--- src/rtl/enc_pkg.sv ---
// enc_pkg: shared helpers for the enc_prio_rr priority encoder.
// Option macro ENC_PRIO_RR_EN is consumed by enc_prio_rr, not here.
package enc_pkg;

  localparam int MAX_N    = 64;
  localparam int IDX_MAXW = 6;

  typedef logic [MAX_N-1:0]    vec_t;
  typedef logic [IDX_MAXW-1:0] idx_t;

  // Lowest set bit position; returns 0 for an all-zero vector.
  function automatic idx_t lowest_set(input vec_t v);
    idx_t r;
    r = '0;
    for (int i = MAX_N - 1; i >= 0; i--) begin
      if (v[i]) r = idx_t'(i);
    end
    return r;
  endfunction

  // True when two or more bits are set.
  function automatic logic multi_hot(input vec_t v);
    return (v & (v - vec_t'(1))) != '0;
  endfunction

  // Index to one-hot vector.
  function automatic vec_t idx2onehot(input idx_t i);
    return vec_t'(1) << i;
  endfunction

endpackage

--- src/rtl/enc_fixed_prio.sv ---
// enc_fixed_prio: combinational lowest-index-wins encoder.
// Grant is all-zero when no request is present.
module enc_fixed_prio
  import enc_pkg::*;
#(
  parameter  int N     = 8,
  localparam int IDX_W = $clog2(N)
) (
  input  logic [N-1:0]     req_i,
  output logic [IDX_W-1:0] idx_o,
  output logic [N-1:0]     grant_o,
  output logic             any_o
);

  idx_t low;

  // Find the lowest requester and its one-hot form.
  always_comb begin
    low     = lowest_set(vec_t'(req_i));
    any_o   = |req_i;
    idx_o   = IDX_W'(low);
    grant_o = any_o ? N'(idx2onehot(low)) : '0;
  end

endmodule

--- src/rtl/enc_prio_rr.sv ---
// enc_prio_rr: N-input priority encoder with a registered valid/ready output.
// ENC_PRIO_RR_EN adds the rr_mode port and round-robin pointer.
module enc_prio_rr
  import enc_pkg::*;
#(
  parameter  int N     = 8,
  localparam int IDX_W = $clog2(N)
) (
  input  logic             clk,
  input  logic             rst,
  input  logic [N-1:0]     req,
`ifdef ENC_PRIO_RR_EN
  input  logic             rr_mode,
`endif
  output logic             out_valid,
  input  logic             out_ready,
  output logic [IDX_W-1:0] out_idx,
  output logic [N-1:0]     out_grant,
  output logic             out_multi
);

  logic             valid_q, valid_d;
  logic [IDX_W-1:0] idx_q, idx_d;
  logic [N-1:0]     grant_q, grant_d;
  logic             multi_q, multi_d;

  logic             free, load, accept;

  logic [IDX_W-1:0] full_idx;
  logic [N-1:0]     full_grant;
  logic             full_any;

  logic [IDX_W-1:0] win_idx;
  logic [N-1:0]     win_grant;

  enc_fixed_prio #(.N(N)) u_full (
    .req_i   (req),
    .idx_o   (full_idx),
    .grant_o (full_grant),
    .any_o   (full_any)
  );

`ifdef ENC_PRIO_RR_EN
  logic [IDX_W-1:0] ptr_q, ptr_d;
  logic [N-1:0]     hi_mask;
  logic [IDX_W-1:0] hi_idx;
  logic [N-1:0]     hi_grant;
  logic             hi_any;

  // Pointer advances past the index being accepted this cycle.
  always_comb begin
    ptr_d = ptr_q;
    if (accept) begin
      if (idx_q == IDX_W'(N - 1)) ptr_d = '0;
      else                        ptr_d = idx_q + 1'b1;
    end
  end

  // Keep only requests at or above the post-accept pointer.
  always_comb begin
    hi_mask = '0;
    for (int i = 0; i < N; i++) begin
      hi_mask[i] = req[i] && (IDX_W'(i) >= ptr_d);
    end
  end

  enc_fixed_prio #(.N(N)) u_hi (
    .req_i   (hi_mask),
    .idx_o   (hi_idx),
    .grant_o (hi_grant),
    .any_o   (hi_any)
  );

  // Round-robin prefers the upper slice, else wraps to the full search.
  always_comb begin
    win_idx   = full_idx;
    win_grant = full_grant;
    if (rr_mode && hi_any) begin
      win_idx   = hi_idx;
      win_grant = hi_grant;
    end
  end

  // Pointer register; survives mode changes.
  always_ff @(posedge clk or posedge rst) begin
    if (rst) ptr_q <= '0;
    else     ptr_q <= ptr_d;
  end
`else
  // Fixed priority only: the unmasked search always wins.
  always_comb begin
    win_idx   = full_idx;
    win_grant = full_grant;
  end
`endif

  // Handshake decode and output-register next state.
  always_comb begin
    free    = !valid_q || out_ready;
    accept  = valid_q && out_ready;
    load    = free && full_any;
    valid_d = valid_q;
    idx_d   = idx_q;
    grant_d = grant_q;
    multi_d = multi_q;
    if (free) valid_d = full_any;
    if (load) begin
      idx_d   = win_idx;
      grant_d = win_grant;
      multi_d = multi_hot(vec_t'(req));
    end
  end

  // Single-entry holding register.
  always_ff @(posedge clk or posedge rst) begin
    if (rst) begin
      valid_q <= 1'b0;
      idx_q   <= '0;
      grant_q <= '0;
      multi_q <= 1'b0;
    end else begin
      valid_q <= valid_d;
      idx_q   <= idx_d;
      grant_q <= grant_d;
      multi_q <= multi_d;
    end
  end

  // Drive outputs straight from the register.
  always_comb begin
    out_valid = valid_q;
    out_idx   = idx_q;
    out_grant = grant_q;
    out_multi = multi_q;
  end

endmodule

--- config.mk ---
export PLATFORM = asap7
export DESIGN_NAME = enc_prio_rr
export DESIGN_NICKNAME = d
export VERILOG_FILES = /design/src/rtl/enc_pkg.sv /design/src/rtl/enc_fixed_prio.sv /design/src/rtl/enc_prio_rr.sv
export SDC_FILE = /design/constraint.sdc
export NUM_CORES = 1
export LEC_CHECK = 0
export BUFFER_PORTS_ARGS = -buffer_cell BUFx4_ASAP7_75t_R
export CAP_MARGIN = 25
export CELL_PAD_IN_SITES_DETAIL_PLACEMENT = 0
export CELL_PAD_IN_SITES_GLOBAL_PLACEMENT = 2
export CORE_UTILIZATION = 35
export CORNER = TC
export CTS_CLUSTER_SIZE = 25
export DETAILED_ROUTE_END_ITERATION = 12
export PLACE_DENSITY = 0.92
export SKIP_LAST_GASP = 1
export SLEW_MARGIN = 20
export SYNTH_ARGS = -nofsm -noshare
export SYNTH_HDL_FRONTEND = slang
export SYNTH_SLANG_ARGS = --single-unit
--- constraint.sdc ---
# times in ps, capacitances in fF
create_clock -name clk -period 370 [get_ports clk]
set_input_delay 92.5 -clock clk [delete_from_list [all_inputs] [get_ports clk]]
set_output_delay 92.5 -clock clk [all_outputs]
set_load 0.5 [all_outputs]
--- asap7_excerpts/config.mk ---
# Some lines of asap7/config.mk
# A value set with ?= is a default, which the design's own settings replace.
export DONT_USE_CELLS          = *x1p*_ASAP7* *xp*_ASAP7*
export DONT_USE_CELLS          += SDF* ICG*
export MIN_ROUTING_LAYER       ?= M2
export MIN_CLK_ROUTING_LAYER   ?= M4
export MAX_ROUTING_LAYER       ?= M7
--- asap7_excerpts/tech.lef ---
# Some lines of asap7/lef/asap7_tech_1x_201209.lef
LAYER M1
  TYPE ROUTING ;
  DIRECTION VERTICAL ;
  PITCH 0.036 ;
  WIDTH 0.018 ;
END M1
LAYER M2
  TYPE ROUTING ;
  DIRECTION HORIZONTAL ;
  WIDTH 0.018 ;
  PITCH 0.045 0.036 ;
END M2
LAYER M3
  TYPE ROUTING ;
  DIRECTION VERTICAL ;
  PITCH 0.036 ;
  WIDTH 0.018 ;
END M3
LAYER M4
  TYPE ROUTING ;
  DIRECTION HORIZONTAL ;
  PITCH 0.048 ;
  WIDTH 0.024 ;
END M4
LAYER M5
  TYPE ROUTING ;
  DIRECTION VERTICAL ;
  PITCH 0.048 ;
  WIDTH 0.024 ;
END M5
LAYER M6
  TYPE ROUTING ;
  DIRECTION HORIZONTAL ;
  PITCH 0.064 ;
  WIDTH 0.032 ;
END M6
LAYER M7
  TYPE ROUTING ;
  DIRECTION VERTICAL ;
  PITCH 0.064 ;
  WIDTH 0.032 ;
  TYPE ROUTING ;
  DIRECTION VERTICAL ;
END M7
# Some lines of asap7/lef/asap7sc7p5t_28_R_1x_220121a.lef
SITE asap7sc7p5t
  CLASS CORE ;
  SIZE 0.054 BY 0.270 ;
END asap7sc7p5t
--- asap7_excerpts/setRC.tcl ---
# Some lines of asap7/setRC.tcl
# kohm/um and fF/um, for estimates until the routed wires are extracted.
set_layer_rc -layer M2 -resistance 4.62311E-02 -capacitance 1.84542E-01
set_layer_rc -layer M3 -resistance 3.63251E-02 -capacitance 1.53955E-01
set_layer_rc -layer M4 -resistance 2.03083E-02 -capacitance 1.89434E-01
set_layer_rc -layer M5 -resistance 1.93005E-02 -capacitance 1.71593E-01
set_layer_rc -layer M6 -resistance 1.18619E-02 -capacitance 1.76146E-01
set_layer_rc -layer M7 -resistance 1.25311E-02 -capacitance 1.47030E-01
set_wire_rc -signal -resistance 3.23151E-02 -capacitance 1.73323E-01
set_wire_rc -clock -resistance 5.13971E-02 -capacitance 1.44549E-01
--- asap7_excerpts/cells.lib ---
/* An excerpt, not the whole library; the values are those that the flow read. Cells: for some kinds
   of gate, the type with the most instances after synthesis of the first run. It also covers part
   of the worst setup path after synthesis of the first run. Delay tables are given for some arcs of
   that path, cut to the rows and columns near its slews and loads. Where several tables fit an
   arc's edges, the slowest sets its delay; tables that set no delay on this path are left out.
   Further tables are examples, with their first few index points only. All files have the units and
   conditions of the first. Other cells, attributes and tables are omitted. */
/* asap7/lib/NLDM/asap7sc7p5t_AO_RVT_TT_nldm_211120.lib.gz */
library (asap7sc7p5t_AO_RVT_TT_nldm_211120) {
  delay_model : table_lookup;
  capacitive_load_unit (1,ff);
  leakage_power_unit : "1pW";
  time_unit : "1ps";
  voltage_unit : "1V";
  input_threshold_pct_fall : 50;
  input_threshold_pct_rise : 50;
  nom_temperature : 25;
  nom_voltage : 0.7;
  output_threshold_pct_fall : 50;
  output_threshold_pct_rise : 50;
  slew_lower_threshold_pct_fall : 10;
  slew_lower_threshold_pct_rise : 10;
  slew_upper_threshold_pct_fall : 90;
  slew_upper_threshold_pct_rise : 90;
  operating_conditions (PVT_0P7V_25C) {
    process : 1;
    temperature : 25;
    voltage : 0.7;
  }
  lu_table_template (delay_template_7x7_x1) {
    variable_1 : input_net_transition;
    variable_2 : total_output_net_capacitance;
  }
  cell (AO21x1_ASAP7_75t_R) {
    area : 0.08748;
    leakage_power () {
      value : 121.333;
    }
    pin (Y) {
      direction : output;
      function : "(A1 * A2) + (B)";
    }
    pin (A1) {
      direction : input;
      capacitance : 0.556025;
    }
    pin (A2) {
      direction : input;
      capacitance : 0.57002;
    }
    pin (B) {
      direction : input;
      capacitance : 0.570737;
    }
  }
  cell (AO32x1_ASAP7_75t_R) {
    area : 0.11664;
    pin (Y) {
      direction : output;
      function : "(A1 * A2 * A3) + (B1 * B2)";
      timing () {
        related_pin : "A2";
        timing_sense : positive_unate;
        timing_type : combinational;
        when : "(A1 * A3 * B1 * !B2)";
        cell_fall (delay_template_7x7_x1) {
          index_1 ("5, 10, 20");
          index_2 ("0.72, 1.44");
          values ( \
            "27.9101, 31.3193", \
            "29.265, 32.6726", \
            "31.847, 35.2684" \
          );
        }
      }
    }
    pin (A1) {
      direction : input;
      capacitance : 0.502399;
    }
    pin (A2) {
      direction : input;
      capacitance : 0.416872;
    }
    pin (A3) {
      direction : input;
      capacitance : 0.465327;
    }
    pin (B1) {
      direction : input;
      capacitance : 0.443051;
    }
    pin (B2) {
      direction : input;
      capacitance : 0.401133;
    }
  }
}
/* asap7/lib/NLDM/asap7sc7p5t_INVBUF_RVT_TT_nldm_220122.lib.gz */
library (asap7sc7p5t_INVBUF_RVT_TT_nldm_211120) {
  lu_table_template (delay_template_7x7_x1) {
    variable_1 : input_net_transition;
    variable_2 : total_output_net_capacitance;
  }
  cell (BUFx6f_ASAP7_75t_R) {
    area : 0.1458;
    pin (Y) {
      direction : output;
      function : "A";
      timing () {
        related_pin : "A";
        timing_sense : positive_unate;
        timing_type : combinational;
        cell_fall (delay_template_7x7_x1) {
          index_1 ("5, 10");
          index_2 ("2.88, 5.76");
          values ( \
            "15.8558, 18.1043", \
            "17.6858, 19.9362" \
          );
        }
      }
    }
    pin (A) {
      direction : input;
      capacitance : 1.20287;
    }
  }
  cell (INVx1_ASAP7_75t_R) {
    area : 0.04374;
    leakage_power () {
      value : 51.1588;
    }
    pin (Y) {
      direction : output;
      function : "!A";
    }
    pin (A) {
      direction : input;
      capacitance : 0.619928;
    }
  }
  cell (INVx2_ASAP7_75t_R) {
    area : 0.05832;
    pin (Y) {
      direction : output;
      function : "!A";
      timing () {
        related_pin : "A";
        timing_sense : negative_unate;
        timing_type : combinational;
        cell_rise (delay_template_7x7_x1) {
          index_1 ("10, 20, 40");
          index_2 ("1.44, 2.88");
          values ( \
            "8.27935, 11.1874", \
            "11.0707, 14.8192", \
            "14.8689, 20.0835" \
          );
        }
      }
    }
    pin (A) {
      direction : input;
      capacitance : 1.19281;
    }
  }
}
/* asap7/lib/NLDM/asap7sc7p5t_SEQ_RVT_TT_nldm_220123.lib */
library (asap7sc7p5t_SEQ_RVT_TT_nldm_220123) {
  power_lut_template (passive_power_template_7x1) {
    variable_1 : input_transition_time;
  }
  cell (DFFASRHQNx1_ASAP7_75t_R) {
    area : 0.37908;
    leakage_power () {
      value : 288.555;
    }
    pin (QN) {
      direction : output;
      function : "IQN";
    }
    pin (CLK) {
      direction : input;
      capacitance : 0.462899;
      internal_power () {
        when : "(!D * !RESETN * !SETN * !QN)";
        rise_power (passive_power_template_7x1) {
          index_1 ("5, 10, 20");
          values ( \
            "0.267014, 0.264108, 0.259228" \
          );
        }
      }
    }
    pin (D) {
      direction : input;
      capacitance : 0.561679;
    }
    pin (RESETN) {
      direction : input;
      capacitance : 0.73979;
    }
    pin (SETN) {
      direction : input;
      capacitance : 1.07945;
    }
    ff (IQN,IQNN) {
      clear : "!SETN";
      clocked_on : "CLK";
      next_state : "!D";
      preset : "!RESETN";
    }
  }
}
/* asap7/lib/NLDM/asap7sc7p5t_SIMPLE_RVT_TT_nldm_211120.lib.gz */
library (asap7sc7p5t_SIMPLE_RVT_TT_nldm_211120) {
  lu_table_template (delay_template_7x7_x1) {
    variable_1 : input_net_transition;
    variable_2 : total_output_net_capacitance;
  }
  cell (NOR2x1_ASAP7_75t_R) {
    area : 0.08748;
    pin (Y) {
      direction : output;
      function : "(!A * !B)";
      timing () {
        related_pin : "B";
        timing_sense : negative_unate;
        timing_type : combinational;
        cell_rise (delay_template_7x7_x1) {
          index_1 ("20, 40");
          index_2 ("0.72, 1.44, 2.88");
          values ( \
            "12.2779, 15.8252, 21.623", \
            "15.6756, 20.4139, 27.8606" \
          );
        }
      }
    }
    pin (A) {
      direction : input;
      capacitance : 1.00136;
    }
    pin (B) {
      direction : input;
      capacitance : 1.01718;
    }
  }
  cell (OR4x2_ASAP7_75t_R) {
    area : 0.11664;
    pin (Y) {
      direction : output;
      function : "(A) + (B) + (C) + (D)";
      timing () {
        related_pin : "C";
        timing_sense : positive_unate;
        timing_type : combinational;
        cell_fall (delay_template_7x7_x1) {
          index_1 ("10, 20, 40");
          index_2 ("2.88, 5.76");
          values ( \
            "50.5605, 57.9563", \
            "52.5477, 59.9689", \
            "56.399, 63.8025" \
          );
        }
      }
    }
    pin (A) {
      direction : input;
      capacitance : 0.594252;
    }
    pin (B) {
      direction : input;
      capacitance : 0.551577;
    }
    pin (C) {
      direction : input;
      capacitance : 0.548324;
    }
    pin (D) {
      direction : input;
      capacitance : 0.565738;
    }
  }
  cell (XNOR2x2_ASAP7_75t_R) {
    area : 0.16038;
    pin (Y) {
      direction : output;
      function : "(A * B) + (!A * !B)";
      timing () {
        related_pin : "A";
        timing_sense : negative_unate;
        timing_type : combinational;
        when : "!B";
        cell_fall (delay_template_7x7_x1) {
          index_1 ("10, 20, 40");
          index_2 ("1.44, 2.88");
          values ( \
            "35.4331, 39.0641", \
            "38.5392, 42.1549", \
            "43.2003, 46.8208" \
          );
        }
      }
    }
    pin (A) {
      direction : input;
      capacitance : 0.972655;
    }
    pin (B) {
      direction : input;
      capacitance : 0.940348;
    }
  }
}
[Use of the excerpt's cells after synthesis of the first run]
Instances and area
  INVx1: count 19, total area 0.831 um^2
  DFFASRHQNx1: count 13, total area 4.928 um^2
  AO21x1: count 8, total area 0.700 um^2
  NOR2x1: count 6, total area 0.525 um^2
  AO32x1: count 5, total area 0.583 um^2
  BUFx6f: count 2, total area 0.292 um^2
  OR4x2: count 2, total area 0.233 um^2
  XNOR2x2: count 1, total area 0.160 um^2
  INVx2: count 1, total area 0.058 um^2
  types not in the excerpt (16): count 26, total area 2.697 um^2
  all cells: count 83, total area 11.008 um^2

[Worst setup path after synthesis of the first run, arc by arc]
No wires, ideal clock.
Launch
  kind: in2reg
  input arrival: 92.5 ps
Arc by arc
  BUFx6f: pins A->Y, edges fall->fall, input slew 0.0 ps, output load 4.87 fF, cell delay 15.6 ps
  OR4x2: pins C->Y, edges fall->fall, input slew 10.2 ps, output load 3.77 fF, cell delay 52.9 ps
  NOR2x1: pins B->Y, edges fall->rise, input slew 25.8 ps, output load 0.97 fF, cell delay 14.6 ps
  XNOR2x2: pins A->Y, edges rise->fall, input slew 17.6 ps, output load 0.41 fF, cell delay 35.2 ps
  AO32x1: pins A2->Y, edges fall->fall, input slew 8.5 ps, output load 1.19 fF, cell delay 31.1 ps
  INVx2: pins A->Y, edges fall->rise, input slew 15.0 ps, output load 0.56 fF, cell delay 7.7 ps
End of the path
  arrival: 249.5 ps
  data required time: 351.5 ps
  path slack: 101.9 ps

==> flow_summary_export.csv, run 1 <==
group,metric,value,unit
placed_design,dp_hpwl,168,um
routing,drt-initial-drc-count,12,
finish,layout.nets,132,
timing,slew_headroom,0.6568,
global_routing,grt_usage,0.04575,
global_routing,grt_max_degree,14,
timing,clock_skew,2.459,ps
logic_synthesis,ys_ff_latch,13,
routing,dr.pass1.iters,2,
routing,wl_per_cell,1.231,um
placed_design,gp_congestion,0.4606,
routing,vias_per_cell,4.981,
worst_setup_path,worstSetupPathDepth,5,
finish,multi_input_area,4.855,um^2
global_routing,grt_pass1_wl,335,um
finish,mostFrequentLayoutCells,"BUFx4, INVx1, DFFASRHQNx1, TIEHIx1, AO21x1",
pwr,ir_worst_vdd,2767,uV
finish,regArea,4.928,um^2
timing,fmax,3792,MHz
clock_network,htree_levels,1,
floorplan,start_util,0.3665,
placed_design,io_buffer_count,23,
routing,drt_drc_violations_left,0,
pwr,p_per_area,4995,nW/um^2
flow_run,cap_violations,0,
outcome,status,"finished, final reports clean",
worst_hold_path,min_path_cells,2,
floorplan,io_pins,24,
timing,period_share,0.7127,
logic_synthesis,postSynthCellCount,83,
timing,worst_pin_slew,109.8,ps
clock_network,cts_buffer_depth,2,
worst_setup_path,path_buf_inv,1,
clock_network,cts_tree,"built",
timing,fin_tns_setup,0,ps
clock_network,cts_setup_buffers,0,
worst_setup_path,reg2reg_depth,5,
finish,antenna_cells,0,
floorplan,die_x,7.608,um
finish,fin_area,15.05,um^2
logic_synthesis,yosysWarnings,1,
timing,report.final.slew_viol_count,0,
routing,top_layer,"M5",
pwr,p_leak,11.24,nW
logic_synthesis,synth_cell_types,25,
worst_setup_path,slowest_delay,56,ps
worst_setup_path,worstPathCellList,"BUFx4 > OR4x2 > OAI21x1 > OR2x4 > OA21x2",
worst_setup_path,cpMaxStageDelayCell,"OR4x2",
timing,finalHoldViolCount,0,
placed_design,dpl-instance-area,14.76,um^2
floorplan,die_area,57.88,um^2
routing,m4_length,16,um
worst_setup_path,worstPathArrival,288,ps
clock_network,cts_hold_buf,0,
worst_setup_path,worstSetupStartpointType,"input port",
routing,wl_m3,86,um
worst_hold_path,hold_path_class,"flip-flop to flip-flop",
logic_synthesis,syn_area,11.01,um^2
worst_setup_path,cp_top_family,"simple AND/OR/NAND/NOR gates",
worst_setup_path,worstPathRequired,394,ps
clock_network,cts-root-buf,"BUFx2",
logic_synthesis,synth.yosys.seq_area_share,0.4477,
timing,rsz0062_at_grt,"false",
clock_network,cts_sinks,13,
routing,drt-m2-wl,81,um
timing,min_period,263.7,ps
floorplan,rows,20,
timing,setup_viol,0,
clock_network,clkLatencyLatePin,41,ps
global_routing,overflow,0,
finish,layout-drive-gt1-share,0.3667,
worst_setup_path,path_class,"input port to flip-flop",
worst_setup_path,crit_fanout,13,
routing,postRouteAntennaNets,0,
finish,area_growth,36.69,%
finish,filler_cell_count,192,
worst_setup_path,endpoint_kind,"flip-flop",
logic_synthesis,avgSynthCellArea,0.1326,um^2
clock_network,clkTransAtPathRegs,24,ps
routing,wirelength,197,um
clock_network,cts_buffers,3,
global_routing,grt_pass1_vias,768,
clock_network,cts_resized,0,
routing,vias,797,
finish,final_common_cell,"BUFx4",
floorplan,die_h,7.608,um
floorplan,core,30.03,um^2
-- worst paths after layout --
check	start	endpoint	slack [ps]
min in group asynchronous	rst	out_grant[6]$_DFFE_PP0P_	80
worst max register to register	out_valid$_DFFE_PP0P_	out_idx[0]$_DFFE_PP0P_	143
worst min-delay path	out_grant[4]$_DFFE_PP0P_	out_grant[4]$_DFFE_PP0P_	67
max in group asynchronous	rst	out_idx[1]$_DFFE_PP0P_	266
worst min register to register	out_grant[4]$_DFFE_PP0P_	out_grant[4]$_DFFE_PP0P_	67
worst max-delay path	req[1]	out_grant[0]$_DFFE_PP0P_	106
-- layer usage --
metal,track usage,up-vias
M1,-,335
M2,0.1040,420
M3,0.07383,31
M4,0.02120,11
M5,0.03102,0
M6,0,0
M7,0,-
-- cell usage after synthesis --
| master | n | share of area |
|---|---|---|
| AO32x1 | 5 | 0.053 |
| TIEHIx1 | 1 | 0.0040 |
| AND4x2 | 1 | 0.011 |
| AOI211x1 | 1 | 0.016 |
| AND3x1 | 2 | 0.016 |
| AND4x1 | 1 | 0.0093 |
| OA21x2 | 2 | 0.019 |
| OR4x2 | 2 | 0.021 |
| OAI21x1 | 2 | 0.021 |
| OR3x1 | 3 | 0.024 |
| OR2x4 | 2 | 0.021 |
| BUFx6f | 2 | 0.026 |
| OR2x2 | 2 | 0.016 |
| XNOR2x2 | 1 | 0.015 |
| INVx2 | 1 | 0.0053 |
| INVx1 | 19 | 0.075 |
| MAJx2 | 2 | 0.024 |
| AOI21x1 | 2 | 0.021 |
| AO21x1 | 8 | 0.064 |
| NAND2x1 | 1 | 0.0079 |
| AND2x2 | 2 | 0.016 |
| NOR2x1 | 6 | 0.048 |
| OA211x2 | 1 | 0.011 |
| DFFASRHQNx1 | 13 | 0.45 |
| AO21x2 | 1 | 0.0093 |
-- logic make-up (layout without fill, tap and decap cells) --
family | count (synthesis) | after routing | share of synthesized area
AOI/OAI and AO/OA | 22 | 22 | 0.2132
and+or+nand+nor | 22 | 22 | 0.1894
adders and majority gates | 2 | 2 | 0.02384
buffers and inverters | 22 | 47 | 0.1073
xor gates and xnor gates | 1 | 1 | 0.01457
DFF | 13 | 13 | 0.4477
other | 1 | 13 | 0.003974
-- state kept, by name, indices dropped and copies added, names as in the netlist --
| name | count |
|---|---|
| out_valid | 1 |
| out_idx | 3 |
| out_multi | 1 |
| out_grant | 8 |
-- stage by stage --
step	setup WS, ps	instances	hold slack, ps	util	total power, mW
6_report	106.3	160	67.08	0.5010	0.07516
5_1_grt	103.6	160	68.65	0.5010	0.07838
3_5_place_dp	62.53	156	68.74	0.4913	0.05209
3_3_place_gp	64.90	156	68.38	0.4913	0.05195
4_1_cts	106.9	160	67.87	0.5010	0.07600
2_1_floorplan	101.9	95	67.17	-	0.04404
-- power by group --
part	internal [mW]	total [mW]	switching [mW]	leakage, nW
combinational	0.0105	0.0207	0.0102	8.88
sequential	0.0298	0.0302	0.000494	2.09
clock	0.0110	0.0242	0.0132	0.273
total	0.0513	0.0752	0.0239	11.2
-- area by class of cell --
| class | count | area share |
|---|---|---|
| well taps | 40 | 0.07752 |
| multi-input cells | 47 | 0.3227 |
| inverters | 20 | 0.05911 |
| repair buffers | 23 | 0.1560 |
| flip-flops and latches | 13 | 0.3275 |
| tie cells | 13 | 0.03779 |
| clock buffers | 4 | 0.01938 |
-- worst reg2reg max path, stage delays in order, from the launching register on --
cell,delay [ps]
DFFASRHQNx1,69
OR2x2,35
OAI21x1,35
INVx1,30
AND3x1,29
AO21x2,16
(Power assumes the default switching activity.)
==> run 2, diff against run 1 <==
--- a/config.mk
+++ b/config.mk
@@ -9,11 +9,11 @@
 export CAP_MARGIN = 25
 export CELL_PAD_IN_SITES_DETAIL_PLACEMENT = 0
 export CELL_PAD_IN_SITES_GLOBAL_PLACEMENT = 2
-export CORE_UTILIZATION = 35
+export CORE_UTILIZATION = 32
 export CORNER = TC
 export CTS_CLUSTER_SIZE = 25
 export DETAILED_ROUTE_END_ITERATION = 12
-export PLACE_DENSITY = 0.92
+export PLACE_DENSITY = 0.86
 export SKIP_LAST_GASP = 1
 export SLEW_MARGIN = 20
 export SYNTH_ARGS = -nofsm -noshare
==> constraint.sdc (replaced) <==
# times in ps, capacitances in fF
create_clock -name clk -period 265 [get_ports clk]
set_input_delay 66.25 -clock clk [delete_from_list [all_inputs] [get_ports clk]]
set_output_delay 66.25 -clock clk [all_outputs]
set_load 0.5 [all_outputs]
==> run 2 against run 1 <==
Largest cell class unchanged. Via count is 2.1% higher. Critical endpoint is now out_valid. Critical path type is now flip-flop to output pin. Combinational power is 48% higher. Sequential share of layout area is 1.0 points lower. Sequential cell count stayed put.
==> flow_summary_export.csv, run 2 (synthesis results as in run 1) <==
group,metric,value,unit
floorplan,core,33.07,um^2
worst_setup_path,worstPathArrival,149,ps
pwr,power_switching_share,0.3147,
finish,antenna_cells,0,
finish,multi_input_area,4.855,um^2
timing,finalHoldViolCount,0,
floorplan,start_util,0.3329,
clock_network,cts_setup_buffers,0,
worst_setup_path,worstReg2RegEnd,"out_grant[6]$_DFFE_PP0P_",
routing,drt_drc_violations_left,0,
worst_setup_path,worstSetupStartpointType,"flip-flop",
worst_setup_path,worstSetupPathDepth,2,
routing,vias_per_cell,4.874,
finish,filler_cell_count,208,
outcome,status,"finished, final reports clean",
global_routing,grt_pass1_vias,852,
timing,rsz0062_at_grt,"false",
global_routing,overflow,0,
worst_setup_path,crit_fanout,3,
worst_setup_path,worstSetupEndpoint,"out_valid",
global_routing,grt_usage,0.04856,
worst_setup_path,worstPathCellList,"INVx1 > BUFx4",
worst_setup_path,endpoint_kind,"output pin",
routing,drt-initial-drc-count,12,
pwr,p_int,0.07296,mW
worst_setup_path,ff2ff_setup_slack,59,ps
routing,postRouteAntennaNets,0,
finish,largest_register_ffs,8,
timing,worst_pin_slew,110.3,ps
finish,final_common_cell,"BUFx4",
clock_network,cts_buffers,3,
routing,dr.pass1.iters,2,
finish,area_growth,41.19,%
pwr,p_per_area,6851,nW/um^2
placed_design,io_buffer_count,23,
timing,whs,54.46,ps
floorplan,die_area,61.86,um^2
routing,vias,814,
floorplan,io_pins,24,
timing,slew_headroom,0.6553,
routing,wirelength,211,um
clock_network,cts_resized,0,
finish,final_cell_count_no_fill,167,
pwr,switchingPower,0.03351,mW
finish,layout.nets,137,
worst_setup_path,reg2reg_from,"out_valid$_DFFE_PP0P_",
worst_setup_path,worstPathRequired,199,ps
pwr,p_comb_frac,0.289,
pwr,p_leak,11.75,nW
worst_setup_path,path_buf_inv,2,
worst_setup_path,slowest_delay,70,ps
finish,regArea,4.928,um^2
routing,wl_per_cell,1.263,um
placed_design,dpl.cell_count,163,
global_routing,grt_max_degree,14,
clock_network,cts-root-buf,"BUFx2",
global_routing,grt_pass1_wl,371,um
clock_network,cts_hold_buf,0,
clock_network,cts_tree,"built",
worst_hold_path,hold_path_class,"input port to async pin",
worst_setup_path,reg2reg_depth,4,
placed_design,dp_hpwl,178.9,um
flow_run,cap_violations,0,
clock_network,clkTransAtPathRegs,23,ps
timing,clock_skew,2.248,ps
finish,mostFrequentLayoutCells,"BUFx4, INVx1, DFFASRHQNx1, TIEHIx1, AO21x1",
clock_network,cts_sinks,13,
floorplan,rows,21,
timing,setup_viol,0,
clock_network,cts_buffer_depth,2,
worst_setup_path,cp_top_family,"flip-flops",
pwr,ir_worst_vdd,4741,uV
worst_setup_path,cpMaxStageDelayCell,"DFFASRHQNx1",
timing,report.final.slew_viol_count,0,
clock_network,clkLatencyLatePin,41,ps
placed_design,gp_congestion,0.4771,
pwr,clockPowerShare,0.314,
finish,layout-drive-gt1-share,0.3920,
worst_setup_path,path_class,"flip-flop to output pin",
floorplan,die_h,7.865,um
timing,period_share,0.8133,
timing,min_period,215.5,ps
floorplan,die_x,7.865,um
timing,fmax,4640,MHz
timing,fin_tns_setup,0,ps
pwr,power_frac_seq,0.397,
clock_network,htree_levels,1,
worst_setup_path,crit_start,"out_valid$_DFFE_PP0P_",
[run 2: cell types whose count changed in the layout (fill, tap and decap cells not counted)]
cell and change:
BUFx3 +5
[run 2: metal layers]
metal / wire length (um) / global-route usage / vias up
M7: 0 / 0 / -
M6: 0 / 0 / 0
M5: 13 / 0.03026 / 0
M4: 17 / 0.02014 / 11
M3: 94 / 0.09202 / 32
M2: 86 / 0.09873 / 426
M1: - / - / 345
[run 2: cell type report]
cell class,instances,area share
tie cells,13,0.03659
clock buffers,4,0.01876
inverters,20,0.05722
repair buffers,28,0.1792
multi-input cells,47,0.3124
well taps,42,0.07880
flip-flops and latches,13,0.3171
[run 2: worst register-to-register path, stage by stage (launching register included)]
cell	delay, ps
DFFASRHQNx1	68
OR2x2	34
AND4x1	45
OA211x2	31
AO21x1	15
[run 2: worst min path at each step]
stage | startpoint | end | slack [ps] | cells past startpoint
final | rst | out_grant[6]$_DFFE_PP0P_ | 54 | 2
after global placement | out_grant[5]$_DFFE_PP0P_ | out_grant[5]$_DFFE_PP0P_ | 68 | 2
after global routing | rst | out_grant[4]$_DFFE_PP0P_ | 54 | 2
after detailed placement | out_grant[2]$_DFFE_PP0P_ | out_grant[2]$_DFFE_PP0P_ | 69 | 2
after CTS | rst | out_grant[4]$_DFFE_PP0P_ | 54 | 2
after floorplan | out_grant[2]$_DFFE_PP0P_ | out_grant[2]$_DFFE_PP0P_ | 67 | 2
[run 2: power by group through the flow]
stage          sequential, mW  combinational, mW  clock [mW]
2_1_floorplan          0.0434             0.0181           0
3_3_place_gp           0.0435             0.0309           0
3_5_place_dp           0.0435             0.0310           0
4_1_cts                0.0423             0.0311      0.0343
5_1_grt                0.0423             0.0326      0.0367
6_report               0.0423             0.0307      0.0335
[run 2: stage by stage]
step	util	worst slack [ps]	instance area, um^2	total power [mW]
after floorplan	-	23.18	11.53	0.06149
after global placement	0.4612	13.23	15.25	0.07435
after detailed placement	0.4612	11.02	15.25	0.07444
after CTS	0.4700	47.54	15.54	0.1076
after global routing	0.4700	42.41	15.54	0.1116
final	0.4700	49.48	15.54	0.1065
==> run 3, diff against run 2 <==
==> constraint.sdc (replaced) <==
# times in ps, capacitances in fF
create_clock -name clk -period 210 [get_ports clk]
set_input_delay 52.5 -clock clk [delete_from_list [all_inputs] [get_ports clk]]
set_output_delay 52.5 -clock clk [all_outputs]
set_load 0.5 [all_outputs]
==> run 3 against run 2 <==
Routed wire length up 3.3%. Global-route usage about the same. Critical endpoint unchanged. Critical path depth up 1. Largest cell class unchanged. Utilization up 3.8 points. Sequential cell count unchanged. Clock power up 28%. Combinational power up 41%. Die area unchanged.
==> flow_summary_export.csv, run 3 (synthesis results as in run 1) <==
group,metric,value,unit
global_routing,grt_usage,0.04877,
timing,setup_ws,5.204,ps
pwr,p_comb_frac,0.310,
pwr,p_leak,13.94,nW
finish,antenna_cells,0,
routing,vias,893,
pwr,p_int,0.09565,mW
pwr,power_switching_share,0.3148,
pwr,clockPowerShare,0.308,
global_routing,grt_pass1_wl,375,um
placed_design,pre_cts_ws,-28.29,ps
finish,fin_util,0.5079,
routing,dr.pass1.iters,2,
placed_design,dp_hpwl,188.5,um
timing,fin_tns_setup,0,ps
finish,filler_cell_count,204,
finish,area_growth,52.58,%
floorplan,die_area,61.86,um^2
worst_setup_path,worstReg2RegEnd,"out_idx[0]$_DFFE_PP0P_",
clock_network,clkTransAtPathRegs,24,ps
floorplan,die_x,7.865,um
timing,period_share,0.9752,
floorplan,core,33.07,um^2
routing,drt-initial-drc-count,31,
clock_network,htree_levels,1,
clock_network,cts_hold_buf,0,
finish,mostFrequentLayoutCells,"BUFx4, INVx1, BUFx3",
worst_setup_path,worstSetupStartpointType,"flip-flop",
finish,layout-drive-gt1-share,0.4565,
worst_setup_path,worstPathRequired,158,ps
placed_design,io_buffer_count,23,
pwr,p_per_area,8312,nW/um^2
timing,worst_pin_slew,108.4,ps
clock_network,clkLatencyLatePin,41,ps
timing,clock_skew,2.179,ps
floorplan,rows,21,
global_routing,grt_pass1_vias,889,
floorplan,io_pins,24,
global_routing,overflow,0,
worst_setup_path,reg2reg_from,"out_valid$_DFFE_PP0P_",
clock_network,cts_buffer_depth,2,
worst_setup_path,endpoint_kind,"output pin",
finish,final_common_cell,"BUFx4",
pwr,ir_worst_vdd,4854,uV
timing,slew_headroom,0.6614,
worst_setup_path,ff2ff_setup_slack,12,ps
routing,vias_per_cell,4.961,
worst_setup_path,crit_fanout,2,
timing,rsz0062_at_grt,"false",
routing,drt_drc_violations_left,0,
worst_setup_path,reg2reg_depth,5,
timing,fmax,4883,MHz
timing,min_period,204.8,ps
pwr,switchingPower,0.04395,mW
finish,fin_area,16.80,um^2
timing,setup_viol,0,
routing,wirelength,218,um
outcome,status,"finished, final reports clean",
timing,finalHoldViolCount,0,
worst_hold_path,hold_path_class,"input port to async pin",
worst_setup_path,worstPathArrival,152,ps
placed_design,gp_congestion,0.4900,
worst_setup_path,path_class,"flip-flop to output pin",
routing,postRouteAntennaNets,0,
finish,layout.nets,150,
floorplan,start_util,0.3329,
floorplan,die_h,7.865,um
finish,largest_register_ffs,8,
clock_network,cts-root-buf,"BUFx2",
clock_network,cts_buffers,3,
placed_design,dpl-instance-area,16.36,um^2
pwr,power_frac_seq,0.382,
timing,report.final.slew_viol_count,0,
flow_run,cap_violations,0,
clock_network,cts_sinks,13,
pwr,finalPower,0.1396,mW
routing,wl_per_cell,1.211,um
global_routing,grt_max_degree,14,
clock_network,cts_tree,"built",
## run 3: through the flow
stage	hold slack [ps]	instances
after floorplan	58.11	95
after global placement	67.94	175
after detailed placement	68.53	175
after CTS	39.81	180
after global routing	41.35	180
final	39.56	180
## run 3: power by group through the flow
stage / combinational [mW] / clock (mW) / sequential (mW)
after global placement: 0.0432 / 0 / 0.0548
final: 0.0433 / 0.0430 / 0.0533
after CTS: 0.0437 / 0.0434 / 0.0533
after floorplan: 0.0235 / 0 / 0.0548
after detailed placement: 0.0436 / 0 / 0.0548
after global routing: 0.0458 / 0.0462 / 0.0533
## run 3: worst max-delay path, stage by stage (launching register included)
cell         delay [ps]
DFFASRHQNx1          64
BUFx3                25
INVx2                 8
BUFx6f               14
## run 3: layout make-up
class                   count  area (um^2)  area share
clock buffers               4       0.2916     0.01736
inverters                  20       0.9040     0.05382
multi-input cells          47        4.855      0.2891
flip-flops and latches     13        4.928      0.2934
well taps                  42        1.225     0.07292
tie cells                  13       0.5686     0.03385
repair buffers             41        4.024      0.2396
## run 3: how the worst max path moves through the flow
stage | start | endpoint | cells past startpoint
CTS | out_valid$_DFFE_PP0P_ | out_valid | 3
global route | out_valid$_DFFE_PP0P_ | out_valid | 3
detailed placement | req[1] | out_multi$_DFFE_PP0P_ | 6
finish | out_valid$_DFFE_PP0P_ | out_valid | 3
global placement | req[1] | out_multi$_DFFE_PP0P_ | 6
floorplan | req[3] | out_multi$_DFFE_PP0P_ | 6
## run 3: timing repair
| item | 4_1_cts | 5_1_grt |
|---|---|---|
| setup buffers | 1 | 0 |
| endpoints found under the setup margin | 1 | 1 |
| gates resized for setup | 2 | 1 |
## run 3: metal layers
| metal | vias up | global-route usage | part of all wire | wire length, um |
|---|---|---|---|---|
| M1 | 371 | - | - | - |
| M6 | 0 | 0 | 0 | 0 |
| M7 | - | 0 | 0 | 0 |
| M5 | 0 | 0.02738 | 0.050 | 11 |
| M2 | 477 | 0.1010 | 0.40 | 88 |
| M3 | 34 | 0.09415 | 0.46 | 100 |
| M4 | 11 | 0.01875 | 0.078 | 17 |
